[src/rtl/con_bus_arbiter_if.sv]
// con_bus_arbiter_if: request/grant and beat handshake bundle between the arbiter and its bus partner
interface con_bus_arbiter_if;
  logic       req_k;
  logic       req_i;
  logic       req_o;
  logic       gnt_k;
  logic       gnt_i;
  logic       gnt_o;
  logic       con_valid;
  logic       con_ready;
  logic       beat;
  logic [3:0] beat_idx;
  logic       burst_done;
  logic       driving_cons;
  logic       busy;
  modport master (
    output req_k, req_i, req_o, con_valid,
    input  gnt_k, gnt_i, gnt_o, con_ready, beat, beat_idx, burst_done, driving_cons, busy
  );
  modport slave (
    input  req_k, req_i, req_o, con_valid,
    output gnt_k, gnt_i, gnt_o, con_ready, beat, beat_idx, burst_done, driving_cons, busy
  );
endinterface

[src/rtl/con_bus_arbiter.sv]
// con_bus_arbiter: three-way burst arbiter for the shared con bus with output priority and K/I round-robin
module con_bus_arbiter #(
  parameter int unsigned K_BURST = 12,
  parameter int unsigned I_BURST = 4,
  parameter int unsigned O_BURST = 3
) (
  input logic          clk,
  input logic          rst_in,
  con_bus_arbiter_if.slave bus
);
  typedef enum logic [2:0] {IDLE, OWN_K, OWN_I, OWN_O, TURN} state_t;
  state_t     state_q, state_d;
  logic [3:0] idx_q, idx_d, blen;
  logic       last_ki_q, last_ki_d, own, xfer, last;
  // beat qualification and final-beat detection for the burst owned in the current state
  always_comb begin
    own  = state_q inside {OWN_K, OWN_I, OWN_O};
    xfer = own && bus.con_valid;
    blen = state_q == OWN_K ? 4'(K_BURST) : state_q == OWN_I ? 4'(I_BURST) : 4'(O_BURST);
    last = xfer && idx_q == blen - 4'd1;
  end
  // state, beat counter and round-robin flag; reset favours K on the first K/I contest
  always_ff @(posedge clk) begin
    if (rst_in) begin
      state_q   <= IDLE;
      idx_q     <= 4'd0;
      last_ki_q <= 1'b1;
    end else begin
      state_q   <= state_d;
      idx_q     <= idx_d;
      last_ki_q <= last_ki_d;
    end
  end
  // next state: arbitrate only in IDLE, run bursts to completion, one TURN cycle after an output burst
  always_comb begin
    state_d = state_q;
    case (state_q)
      IDLE:         state_d = bus.req_o ? OWN_O :
                              (bus.req_k && (last_ki_q || !bus.req_i)) ? OWN_K :
                              bus.req_i ? OWN_I : IDLE;
      OWN_K, OWN_I: state_d = last ? IDLE : state_q;
      OWN_O:        state_d = last ? TURN : OWN_O;
      default:      state_d = IDLE;
    endcase
    idx_d     = last ? 4'd0 : xfer ? idx_q + 4'd1 : idx_q;
    last_ki_d = (last && state_q == OWN_K) ? 1'b0 : (last && state_q == OWN_I) ? 1'b1 : last_ki_q;
  end
  // outputs decoded from the state; beat and burst_done follow con_valid in the same cycle
  always_comb begin
    bus.gnt_k        = state_q == OWN_K;
    bus.gnt_i        = state_q == OWN_I;
    bus.gnt_o        = state_q == OWN_O;
    bus.con_ready    = own;
    bus.beat         = xfer;
    bus.beat_idx     = idx_q;
    bus.burst_done   = last;
    bus.driving_cons = state_q == OWN_O;
    bus.busy         = state_q != IDLE;
  end
endmodule
[src/flat_wrapper.sv]
// flat-port wrapper written by rule: the top's interface ports become plain ports
module con_bus_arbiter_flat 
#(
  parameter int unsigned K_BURST = 12,
  parameter int unsigned I_BURST = 4,
  parameter int unsigned O_BURST = 3
)
  (clk, rst_in, bus_req_k, bus_req_i, bus_req_o, bus_con_valid, bus_gnt_k, bus_gnt_i, bus_gnt_o, bus_con_ready, bus_beat, bus_beat_idx, bus_burst_done, bus_driving_cons, bus_busy);
  con_bus_arbiter_if bus_i ();
  input logic clk;
  input logic rst_in;
  input wire logic [$bits(bus_i.req_k)-1:0] bus_req_k;
  input wire logic [$bits(bus_i.req_i)-1:0] bus_req_i;
  input wire logic [$bits(bus_i.req_o)-1:0] bus_req_o;
  input wire logic [$bits(bus_i.con_valid)-1:0] bus_con_valid;
  output wire logic [$bits(bus_i.gnt_k)-1:0] bus_gnt_k;
  output wire logic [$bits(bus_i.gnt_i)-1:0] bus_gnt_i;
  output wire logic [$bits(bus_i.gnt_o)-1:0] bus_gnt_o;
  output wire logic [$bits(bus_i.con_ready)-1:0] bus_con_ready;
  output wire logic [$bits(bus_i.beat)-1:0] bus_beat;
  output wire logic [$bits(bus_i.beat_idx)-1:0] bus_beat_idx;
  output wire logic [$bits(bus_i.burst_done)-1:0] bus_burst_done;
  output wire logic [$bits(bus_i.driving_cons)-1:0] bus_driving_cons;
  output wire logic [$bits(bus_i.busy)-1:0] bus_busy;
  assign bus_i.req_k = bus_req_k;
  assign bus_i.req_i = bus_req_i;
  assign bus_i.req_o = bus_req_o;
  assign bus_i.con_valid = bus_con_valid;
  assign bus_gnt_k = bus_i.gnt_k;
  assign bus_gnt_i = bus_i.gnt_i;
  assign bus_gnt_o = bus_i.gnt_o;
  assign bus_con_ready = bus_i.con_ready;
  assign bus_beat = bus_i.beat;
  assign bus_beat_idx = bus_i.beat_idx;
  assign bus_burst_done = bus_i.burst_done;
  assign bus_driving_cons = bus_i.driving_cons;
  assign bus_busy = bus_i.busy;
  con_bus_arbiter #(.K_BURST(K_BURST), .I_BURST(I_BURST), .O_BURST(O_BURST)) u_core (.clk(clk), .rst_in(rst_in), .bus(bus_i));
endmodule
[config.mk]
export PLATFORM = ihp-sg13g2
export DESIGN_NAME = con_bus_arbiter_flat
export DESIGN_NICKNAME = d
export VERILOG_FILES = /design/src/rtl/con_bus_arbiter_if.sv /design/src/rtl/con_bus_arbiter.sv /design/src/flat_wrapper.sv
export SDC_FILE = /design/constraint.sdc
export NUM_CORES = 1
export LEC_CHECK = 0
export BUFFER_PORTS_ARGS = -buffer_cell sg13g2_buf_2
export CORE_AREA = 22 22 85 88
export CTS_CLUSTER_DIAMETER = 150
export DETAILED_ROUTE_END_ITERATION = 6
export DIE_AREA = 0 0 107 110
export PLACE_DENSITY = 0.51
export SKIP_LAST_GASP = 1
export SLEW_MARGIN = 15
export SYNTH_ARGS = -nofsm -noshare
export SYNTH_HDL_FRONTEND = slang
export SYNTH_SLANG_ARGS = --single-unit
export TNS_END_PERCENT = 50
[constraint.sdc]
create_clock -name clk -period 1.06 [get_ports clk]
set_input_delay 0.106 -clock clk [delete_from_list [all_inputs] [get_ports clk]]
set_output_delay 0.106 -clock clk [all_outputs]
set_load 0.02 [all_outputs]
=== Word-level counts from Yosys, hierarchy flattened ===
Cells that the tools add are included.

* Register bits: 8
* Bits in latches: 0
* Bits in writable memories: 0
* Memory bits (read-only): 0
* Input port bits: 6
* Output and inout bits: 12
* Logic and storage cells: 33
* Memories kept: 0

* Add/subtract/negate cells: 2
* $mul: 0
* Divide/modulo/power cells: 0
* Magnitude comparators: 0
* Equal/unequal tests: 5
* Shift-type cells: 0
* Mux-type cells: 10
* Bitwise logic cells: 0
* Reduce and logical (&&, ||, !) cells: 13

{| class="wikitable"
|+ Operator list
! cell !! count
|-
| two-way mux 3 bit || 5
|-
| one-hot mux 3 bit (3 select lines) || 1
|-
| == test 3 x 2 -> 1 bit, second input constant || 2
|-
| nonzero test 3 bit || 2
|-
| logical AND 1 bit || 5
|-
| adder 4 x 1 -> 4 bit, second input constant || 1
|-
| == test 4 bit || 1
|-
| two-way mux 4 bit || 1
|-
| OR reduction 2 bit || 2
|-
| subtractor 4 x 1 -> 4 bit, second input constant || 1
|-
| == test 3 x 1 -> 1 bit, second input constant || 1
|-
| zero test 3 bit || 1
|-
| two-way mux 1 bit || 2
|-
| two-way mux 2 bit || 1
|-
| != test 2 x 1 -> 1 bit, second input constant || 1
|-
| nonzero test 2 bit || 1
|-
| zero test 1 bit || 1
|-
| logical OR 1 bit || 1
|}

=== Longest topological paths before layout ===
Gate-level depths: netlist (run 1).

* Depth after elaboration: 9
* Depth in mapped cells: 6
* Depth with buffers taken out: 5

=== Least setup slack after synthesis (run 1) ===
No wires, ideal clock.

* Path type: register to register
* Start point: register u_core.idx_q[0] (netlist: u_core.bus.beat_idx[0])
* End point: register u_core.state_q[2]
* Library setup time: 0.118 ns
* Arrival time: 0.927 ns
* Data required time: 0.942 ns
* Path slack: 0.014 ns
* Cell stages (with the launch flop): 6
* Buffers on the path: 0
* Clock period less this slack: 1.046 ns
* Cell sequence: dfrbpq_1 -> inv_1 -> nor2_1 -> a21o_1 -> and2_1 -> and3_1

* Longest elaborated chain between the ends: 4
* Elaborated cells on any way between the ends: 5
* Those cells by class: eq/ne: 2; mux: 2; reduce/logical: 1

{| class="wikitable"
|+ RTL lines
! item !! line !! source
|-
| start, declared || con_bus_arbiter.sv:13 || <nowiki>logic [3:0] idx_q, idx_d, blen;</nowiki>
|-
| start signal, assigned || con_bus_arbiter.sv:30 || <nowiki>idx_q <= idx_d;</nowiki>
|-
| == test 4 bit (*) || con_bus_arbiter.sv:20 || <nowiki>last = xfer && idx_q == blen - 4'd1;</nowiki>
|-
| logical AND 1 bit (*) || con_bus_arbiter.sv:20 ||
|-
| named net bus_burst_done || flat_wrapper.sv:22 || <nowiki>output wire logic [$bits(bus_i.burst_done)-1:0] bus_burst_done;</nowiki>
|-
| two-way mux 3 bit || con_bus_arbiter.sv:42 || <nowiki>OWN_O: state_d = last ? TURN : OWN_O;</nowiki>
|-
| one-hot mux 3 bit (3 select lines) || con_bus_arbiter.sv:37 || <nowiki>case (state_q)</nowiki>
|-
| end signal, assigned || con_bus_arbiter.sv:29 || <nowiki>state_q <= state_d;</nowiki>
|-
| end, declared || con_bus_arbiter.sv:12 || <nowiki>state_t state_q, state_d;</nowiki>
|}

Mark *: on every way through the listed nets, which the timed path passes. The rest lies on a longest branch.
A chain may end at the register's enable or synchronous reset.

=== Worst setup path after layout (run 1) ===
* Start point: register u_core.state_q[0]
* End point: output port bus_burst_done

* Longest elaborated chain between the ends: 6
* Elaborated cells on any way between the ends: 10
* Those cells by class: add/sub: 1; eq/ne: 4; mux: 2; reduce/logical: 3

{| class="wikitable"
|+ RTL lines
! item !! line !! source
|-
| == test 3 x 2 -> 1 bit || con_bus_arbiter.sv:17, con_bus_arbiter.sv:19 ||
|-
| two-way mux 3 bit || con_bus_arbiter.sv:19 || <nowiki>blen = state_q == OWN_K ? 4'(K_BURST) : state_q == OWN_I ? 4'(I_BURST) : 4'(O_BURST);</nowiki>
|-
| two-way mux 4 bit || con_bus_arbiter.sv:19 ||
|-
| subtractor 4 x 1 -> 4 bit || con_bus_arbiter.sv:20 ||
|-
| == test 4 bit || con_bus_arbiter.sv:20 ||
|-
| logical AND 1 bit (*) || con_bus_arbiter.sv:20 ||
|-
| end, declared || flat_wrapper.sv:22 ||
|}

Every way passes the cells marked *; elsewhere a longest branch is shown, timed or not.

==> impl_metrics.toml, run 1 <==
[power_and_ir_drop]
pwr_density_cell_mw_per_mm2 = 550.5
peakVddDrop_v = 0.004776
total_power_mw = 0.7422
p_leak_nw = 172.6

[synth]
yosysTopAreaCellShare = 0.4053
synth_area_um2 = 967.1
synth_seq_area_share = 0.4053
synth_warnings = 1
netlist_instances = 69
synth_top_cell_by_area = "dfrbpq_1"
syn_area_per_cell_um2 = 14.02
yosys_register_bits = 8
synth_area_leaders = "dfrbpq_1, a21oi_1, and2_1, o21ai_1, nor2b_1"
ys_types = 24

[finish]
design_area_mm2 = 0.001348
mostFrequentLayoutCells = "buf_2, buf_1, tiehi"
fin_util = 0.3336
n_antenna_cell = 0
fin_cells = 111
drive_above_1_share = 0.2793
syn_to_final_growth_pct = 39.40
layout.nets = 119
final_common_cell = "buf_2"

[die]
die_h_um = 110
core.rowCount = 17
die_w_um = 107
start_util = 0.2393
ios = 18
dieArea_mm2 = 0.01177
num_tap_cells = 0
core-area_mm2 = 0.004041

[place]
place_ws_ns = 0.01987
port_buffers = 17
post-dp-hpwl_um = 1772
postPlaceCellArea_mm2 = 0.001225
placedCellCount = 100
place_congestion = 0.4646

[global_routing]
grt_pass1_wl_um = 3693
use_metal3 = 0.04299
gr-max-usage-layer = "Metal2"
use_metal4 = 0.002859
use_metal2 = 0.07516
grt-ovfl-total = 0
antenna_found_initial = 0
first_global_vias = 624
grt_max_degree = 8
track_usage = 0.02929

[routing]
via_count = 614
drc = 0
first_pass_iters = 4
postRouteAntennaNets = 0
viasPerCell = 5.532
routed_wl_um = 2346
wl_metal4_um = 58
wl_per_cell_um = 21.14
wl_metal3_um = 921
wl_metal2_um = 1366
drtIter0Drc = 19

[setup_path]
crit_path_start_kind = "register"
crit_arrival_ns = 0.94
rr_worst_depth = 6
critPathTopFamily = "simple AND/OR/NAND/NOR gates"
cp_slowest_cell = "dfrbpq_2"
path_depth = 5
cp-end-kind = "primary output"
crit_type = "reg -> out"
max_stage_delay_ns = 0.21
path_cells = "nor2b_2 -> mux2_2 -> a21o_1 -> and2_2 -> buf_8"
cp.required_ns = 0.95
path_max_fanout = 5
critPathBufInv = 1

[worst_hold_path]
hp-class = "in -> reg"
holdPathStages = 2

[clock_tree]
cts_inserted_buffers = 3
root_buffer = "buf_2"
cts_buffer_depth = 2
htree_levels = 1
cts_sinks = 8
tritoncts = "built"
clk_pin_slew_ns = 0.05
ctsHoldBuffers = 0
clkLatencyLatePin_ns = 0.15

[sta]
setup_viol = 0
drv_fanout = 0
skew_ns = 0.0004006
fmax_mhz = 955.5
finalCriticalPeriod_ns = 1.047
hold_viol = 0
hold_ws_ns = 0.1189
fin_ws_ns = 0.01339
tightest_slew_ns = 0.1787
fin_crit_sh = 0.9874
slew_violations = 0
slew-limit-headroom = 0.9287
setup-tns-final_ns = 0
grt_setup_unrepaired = "yes"

[run]
cap_violations = 0

[outcome]
outcome = "completed"
## worst paths after layout
path | to | from | slack, ns
worst min register to register | u_core.bus.beat_idx[2] | u_core.bus.beat_idx[1] | 0.37
worst max register to register | u_core.bus.beat_idx[3] | u_core.state_q[1] | 0.03
worst max-delay path | bus_burst_done | u_core.state_q[0] | 0.01
worst min-delay path | u_core.bus.beat_idx[2] | rst_in | 0.12
## registers in the layout, indices dropped and copies added, names as in the netlist
register / count
u_core.last_ki_q: 1
u_core.bus.beat_idx: 4
u_core.state_q: 3
## report_power, final
| group | internal [mW] | switching (mW) |
|---|---|---|
| combinational | 0.0871 | 0.102 |
| sequential | 0.422 | 0.0100 |
| clock | 0.0560 | 0.0656 |
| total | 0.565 | 0.177 |
## kinds of logic (layout without fill, tap and decap cells)
family                 after synthesis  in the layout  share of synthesized area
AND/OR/NAND/NOR                     32             32                     0.3058
XOR/XNOR                             2              2                    0.03002
flip-flops                           8              8                     0.4053
multiplexers                         1              1                    0.02064
AO/OA/AOI/OAI                       18             18                     0.1876
buffers and inverters                7             42                    0.04315
other                                1              8                   0.007505
## per-layer routing
metal	part of all wire	vias to the layer above
Metal1	-	321
Metal2	0.58	271
Metal3	0.39	22
Metal4	0.025	0
Metal5	0	-
## cell type report
type | instances | area [um^2]
flip-flops and latches | 8 | 399.2
inverters | 5 | 27.22
clock buffers | 3 | 27.22
multi-input cells | 53 | 537.1
fillers | 282 | 2693
tie cells | 8 | 58.06
repair buffers | 34 | 299.4
## synth_stat cells (all sizes together)
cell type	instances
a22oi	1
buf	2
nor2b	5
nand2b	2
mux2	1
o21ai	6
a21o	3
nor2	6
nand2	1
inv	5
xor2	1
and3	1
a21oi	7
and4	2
a221oi	1
nand3	3
xnor2	1
tiehi	1
dfrbpq	8
and2	6
or2	3
nor3	2
nand4	1
## repair_timing
action / 4_1_cts / 5_1_grt
setup endpoints to repair: 2 / 4
setup buffers: 3 / 5
endpoints found under the hold margin: 0 / 0
resized for setup: 5 / 5
pin swaps: 0 / 1
gates cloned: 0 / 0
No activity file was read; power rests on OpenSTA's default activity.
==> run 2: changes to the inputs <==
--- a/config.mk
+++ b/config.mk
@@ -5,12 +5,14 @@
 export SDC_FILE = /design/constraint.sdc
 export NUM_CORES = 1
 export LEC_CHECK = 0
+export ABC_CLOCK_PERIOD_IN_PS = 1060
 export BUFFER_PORTS_ARGS = -buffer_cell sg13g2_buf_2
 export CORE_AREA = 22 22 85 88
 export CTS_CLUSTER_DIAMETER = 150
 export DETAILED_ROUTE_END_ITERATION = 6
 export DIE_AREA = 0 0 107 110
 export PLACE_DENSITY = 0.51
+export RECOVER_POWER = 100
 export SKIP_LAST_GASP = 1
 export SLEW_MARGIN = 15
 export SYNTH_ARGS = -nofsm -noshare
==> impl_metrics.toml, run 2 (synthesized netlist as in run 1, its figures left out) <==
[die]
core.rowCount = 17
start_util = 0.2393
die_w_um = 107
ios = 18
die_h_um = 110
core-area_mm2 = 0.004041
dieArea_mm2 = 0.01177
num_tap_cells = 0

[power_and_ir_drop]
total_power_mw = 0.7370
peakVddDrop_v = 0.004758
p_leak_nw = 172.3
pwr_density_cell_mw_per_mm2 = 552.7

[worst_hold_path]
holdPathStages = 2
hp-class = "in -> reg"
whs_endpoint = "u_core.bus.beat_idx[3]"
worstHoldStart = "rst_in"

[place]
placedCellCount = 100
post-dp-hpwl_um = 1772
place_congestion = 0.4646
place_ws_ns = 0.01987
port_buffers = 17

[finish]
layout.nets = 119
drive_above_1_share = 0.2072
syn_to_final_growth_pct = 37.90
final_common_cell = "buf_1"
fin_cells = 111
multi_input_area_um2 = 537.1
fill_cells = 287
n_antenna_cell = 0
fin_util = 0.3300
seq_area_um2 = 399.2
mostFrequentLayoutCells = "buf_1, buf_2, tiehi"
largest_reg_flops = 4

[routing]
via_count = 607
drc = 0
viasPerCell = 5.468
postRouteAntennaNets = 0
first_pass_iters = 4
wl_per_cell_um = 20.64
drtIter0Drc = 31
routed_wl_um = 2291

[clock_tree]
clk_pin_slew_ns = 0.05
clkLatencyLatePin_ns = 0.15
ctsHoldBuffers = 0
htree_levels = 1
cts_sinks = 8
cts_buffer_depth = 2
root_buffer = "buf_2"
tritoncts = "built"
cts_inserted_buffers = 3

[run]
cap_violations = 0

[sta]
slew_violations = 0
slew-limit-headroom = 0.9315
hold_viol = 0
drv_fanout = 0
fmax_mhz = 957.4
grt_setup_unrepaired = "yes"
fin_ws_ns = 0.01551
setup-tns-final_ns = 0
finalCriticalPeriod_ns = 1.044
setup_viol = 0
tightest_slew_ns = 0.1718
fin_crit_sh = 0.9854
skew_ns = 0.0007132

[setup_path]
cp.required_ns = 0.95
r2r-start = "u_core.state_q[0]"
cp-end-kind = "primary output"
path_depth = 5
max_stage_delay_ns = 0.21
crit_type = "reg -> out"
cp_slowest_cell = "dfrbpq_2"
reg2reg_slack_ns = 0.04
path_cells = "nor2b_2 -> mux2_2 -> a21o_1 -> and2_2 -> buf_8"
rr_worst_depth = 6
critPathBufInv = 1
crit_path_start_kind = "register"
critPathTopFamily = "simple AND/OR/NAND/NOR gates"
path_max_fanout = 5
reg2reg_to = "u_core.state_q[2]"
crit_arrival_ns = 0.94

[global_routing]
first_global_vias = 624
grt_pass1_wl_um = 3693
grt_max_degree = 8
grt-ovfl-total = 0
antenna_found_initial = 0
track_usage = 0.02929

[outcome]
outcome = "completed"
[run 2: worst max-delay path by stage]
stage	start	to	slack, ns
6_report	u_core.state_q[0]	bus_burst_done	0.02
5_1_grt	u_core.state_q[0]	bus_burst_done	-0.03
4_1_cts	u_core.state_q[0]	bus_burst_done	0.007
3_5_place_dp	u_core.state_q[0]	u_core.state_q[2]	0.02
3_3_place_gp	u_core.state_q[0]	u_core.state_q[2]	0.04
2_1_floorplan	u_core.bus.beat_idx[0]	u_core.state_q[2]	0.01
[run 2: where the power goes]
| group | switching (mW) | internal (mW) | total (mW) |
|---|---|---|---|
| Sequential | 0.00966 | 0.422 | 0.431 |
| Clock | 0.0660 | 0.0560 | 0.122 |
| Combinational | 0.100 | 0.0834 | 0.184 |
| Total | 0.176 | 0.561 | 0.737 |
[run 2: layout make-up]
| type | instances | area share |
|---|---|---|
| flip-flops and latches | 8 | 0.2993 |
| repair buffers | 34 | 0.2136 |
| inverters | 5 | 0.02041 |
| multi-input cells | 53 | 0.4027 |
| clock buffers | 3 | 0.02041 |
| tie cells | 8 | 0.04354 |
[run 2: stage by stage]
step                      cell area [um^2]  hold WS [ns]
after global placement                1225        0.2879
after global routing                  1334        0.1198
after detailed placement              1225        0.2845
after CTS                             1297        0.1175
final                                 1334        0.1147
after floorplan                       1018        0.1587
[run 2: what timing repair did]
action	4_1_cts	5_1_grt
pin swaps	0	1
setup buffers	3	5
resized for setup	5	5
setup endpoints to repair	2	4
[run 2: layer usage]
metal	wire length, um	vias up	share of wire	GRT usage
Metal5	0	-	0	0
Metal4	130	0	0.057	0.002859
Metal3	918	19	0.40	0.04299
Metal2	1242	267	0.54	0.07516
Metal1	-	321	-	-
==> run 3: changes to the inputs <==
--- a/config.mk
+++ b/config.mk
@@ -5,16 +5,15 @@
 export SDC_FILE = /design/constraint.sdc
 export NUM_CORES = 1
 export LEC_CHECK = 0
-export ABC_CLOCK_PERIOD_IN_PS = 1060
+export ABC_CLOCK_PERIOD_IN_PS = 960
 export BUFFER_PORTS_ARGS = -buffer_cell sg13g2_buf_2
 export CORE_AREA = 22 22 85 88
 export CTS_CLUSTER_DIAMETER = 150
 export DETAILED_ROUTE_END_ITERATION = 6
 export DIE_AREA = 0 0 107 110
-export PLACE_DENSITY = 0.51
+export PLACE_DENSITY = 0.52
 export RECOVER_POWER = 100
 export SKIP_LAST_GASP = 1
-export SLEW_MARGIN = 15
 export SYNTH_ARGS = -nofsm -noshare
 export SYNTH_HDL_FRONTEND = slang
 export SYNTH_SLANG_ARGS = --single-unit
==> constraint.sdc (replaced) <==
create_clock -name clk -period 0.96 [get_ports clk]
set_input_delay 0.096 -clock clk [delete_from_list [all_inputs] [get_ports clk]]
set_output_delay 0.096 -clock clk [all_outputs]
set_load 0.02 [all_outputs]
==> impl_metrics.toml, run 3 (synthesized netlist as in run 1, its figures left out) <==
[setup_path]
cp.required_ns = 0.99
reg2reg_slack_ns = -0.09
reg2reg_to = "u_core.bus.beat_idx[2]"
path_max_fanout = 5
critPathBufInv = 1
critPathTopFamily = "compound AO/OA/AOI/OAI gates"
cp-end-kind = "register"
crit_type = "reg -> reg"
crit_path_start_kind = "register"
rr_worst_depth = 6
path_cells = "nor2b_2 -> mux2_2 -> buf_1 -> a221oi_1 -> nand4_1 -> a21oi_1"
r2r-start = "u_core.state_q[0]"
crit_arrival_ns = 1.08
max_stage_delay_ns = 0.21
cp_slowest_cell = "dfrbpq_2"

[power_and_ir_drop]
power_frac_clock = 0.178
switching_share = 0.2381
p_sw_mw = 0.2027
p_int_mw = 0.6486
pwr-share-comb = 0.260
peakVddDrop_v = 0.002202
p_leak_nw = 169.2
sequentialPowerShare = 0.562
pwr_density_cell_mw_per_mm2 = 594.1

[sta]
fmax_mhz = 954.5
setup_viol = 8
finalCriticalPeriod_ns = 1.048
fin_crit_sh = 1.091
hold_viol = 0
skew_ns = 0.006547
fin_ws_ns = -0.08764
slew-limit-headroom = 0.9328
slew_violations = 0
grt_setup_unrepaired = "yes"
setup-tns-final_ns = -0.3358
tightest_slew_ns = 0.1686
drv_fanout = 0

[finish]
drive_above_1_share = 0.2479
layout.nets = 128
final_common_cell = "buf_1"
syn_to_final_growth_pct = 48.22
seq_area_um2 = 399.2
fin_util = 0.3547
largest_reg_flops = 4
mostFrequentLayoutCells = "buf_1, buf_2, tiehi"
fill_cells = 272
n_antenna_cell = 0
multi_input_area_um2 = 544.3

[die]
num_tap_cells = 0
die_h_um = 110
dieArea_mm2 = 0.01177
start_util = 0.2393
core.rowCount = 17
core-area_mm2 = 0.004041
ios = 18
die_w_um = 107

[routing]
drc = 0
via_count = 617
drtIter0Drc = 56
viasPerCell = 5.099
postRouteAntennaNets = 0
wl_per_cell_um = 19.38
routed_wl_um = 2345
first_pass_iters = 4

[global_routing]
grt_pass1_wl_um = 3708
track_usage = 0.02992
grt_max_degree = 7
gr-max-usage-layer = "Metal2"
first_global_vias = 590
grt-ovfl-total = 0
use_metal3 = 0.03535
use_metal2 = 0.09069
antenna_found_initial = 0
use_metal4 = 0

[clock_tree]
root_buffer = "buf_2"
tritoncts = "built"
cts_buffer_depth = 2
cts_inserted_buffers = 3
htree_levels = 1
cts_sinks = 8
clk_pin_slew_ns = 0.06
clkLatencyLatePin_ns = 0.16
ctsHoldBuffers = 0

[place]
place_congestion = 0.4531
port_buffers = 17
post-dp-hpwl_um = 1824

[worst_hold_path]
hp-class = "in -> reg"
whs_endpoint = "u_core.bus.beat_idx[3]"
worstHoldStart = "rst_in"
holdPathStages = 2

[run]
cap_violations = 0

[outcome]
outcome = "finished with violations"
violations = "negative setup slack"
run 3: cell types whose count changed in the layout (fill, tap and decap cells not counted), sizes merged:
cell / before / now
buf: 37 / 47
run 3: power by group through the flow:
stage / Clock [mW] / Sequential [mW] / Combinational, mW
final: 0.152 / 0.479 / 0.221
after floorplan: 0 / 0.489 / 0.111
after global placement: 0 / 0.482 / 0.196
after global routing: 0.180 / 0.479 / 0.245
after detailed placement: 0 / 0.483 / 0.194
after CTS: 0.158 / 0.478 / 0.200
run 3: per-stage QoR:
step                setup slack [ns]  power (mW)  instance area, um^2  cells  hold slack (ns)
floorplan                  -0.008292      0.5996                 1023     76           0.1487
detailed placement          -0.06766      0.6771                 1274    106           0.2711
global placement            -0.02085      0.6776                 1274    106           0.2775
CTS                         -0.06648      0.8356                 1352    113           0.1024
finish                      -0.08764      0.8515                 1433    121           0.1118
global route                 -0.1281      0.9029                 1433    121           0.1020
run 3: repair_timing:
action                     4_1_cts  5_1_grt
resized for setup                4        6
hold endpoints to repair         0        0
setup buffers                    4        8
setup endpoints to repair       10       13
pin swaps                        6        3
run 3: final cells by class:
cell class / count / area share
Multi-Input combinational cell: 53 / 0.3797
Sequential cell: 8 / 0.2785
Timing Repair Buffer: 43 / 0.2582
Tie cell: 8 / 0.04051
Clock buffer: 4 / 0.02405
Inverter: 5 / 0.01899
run 3: layer usage:
layer	wire length, um	up-vias
Metal1	-	338
Metal2	1532	265
Metal3	770	14
Metal4	42	0
Metal5	0	-
run 3: worst max-delay path by stage:
stage	startpoint	endpoint	slack, ns	depth (start not counted)
final	u_core.state_q[0]	u_core.bus.beat_idx[2]	-0.09	6
after global routing	u_core.state_q[0]	bus_burst_done	-0.13	5
after CTS	u_core.state_q[1]	bus_burst_done	-0.07	5
after detailed placement	u_core.state_q[0]	u_core.bus.beat_idx[2]	-0.07	5
after global placement	u_core.state_q[0]	u_core.state_q[2]	-0.02	5
after floorplan	u_core.state_q[0]	u_core.state_q[2]	-0.008	5
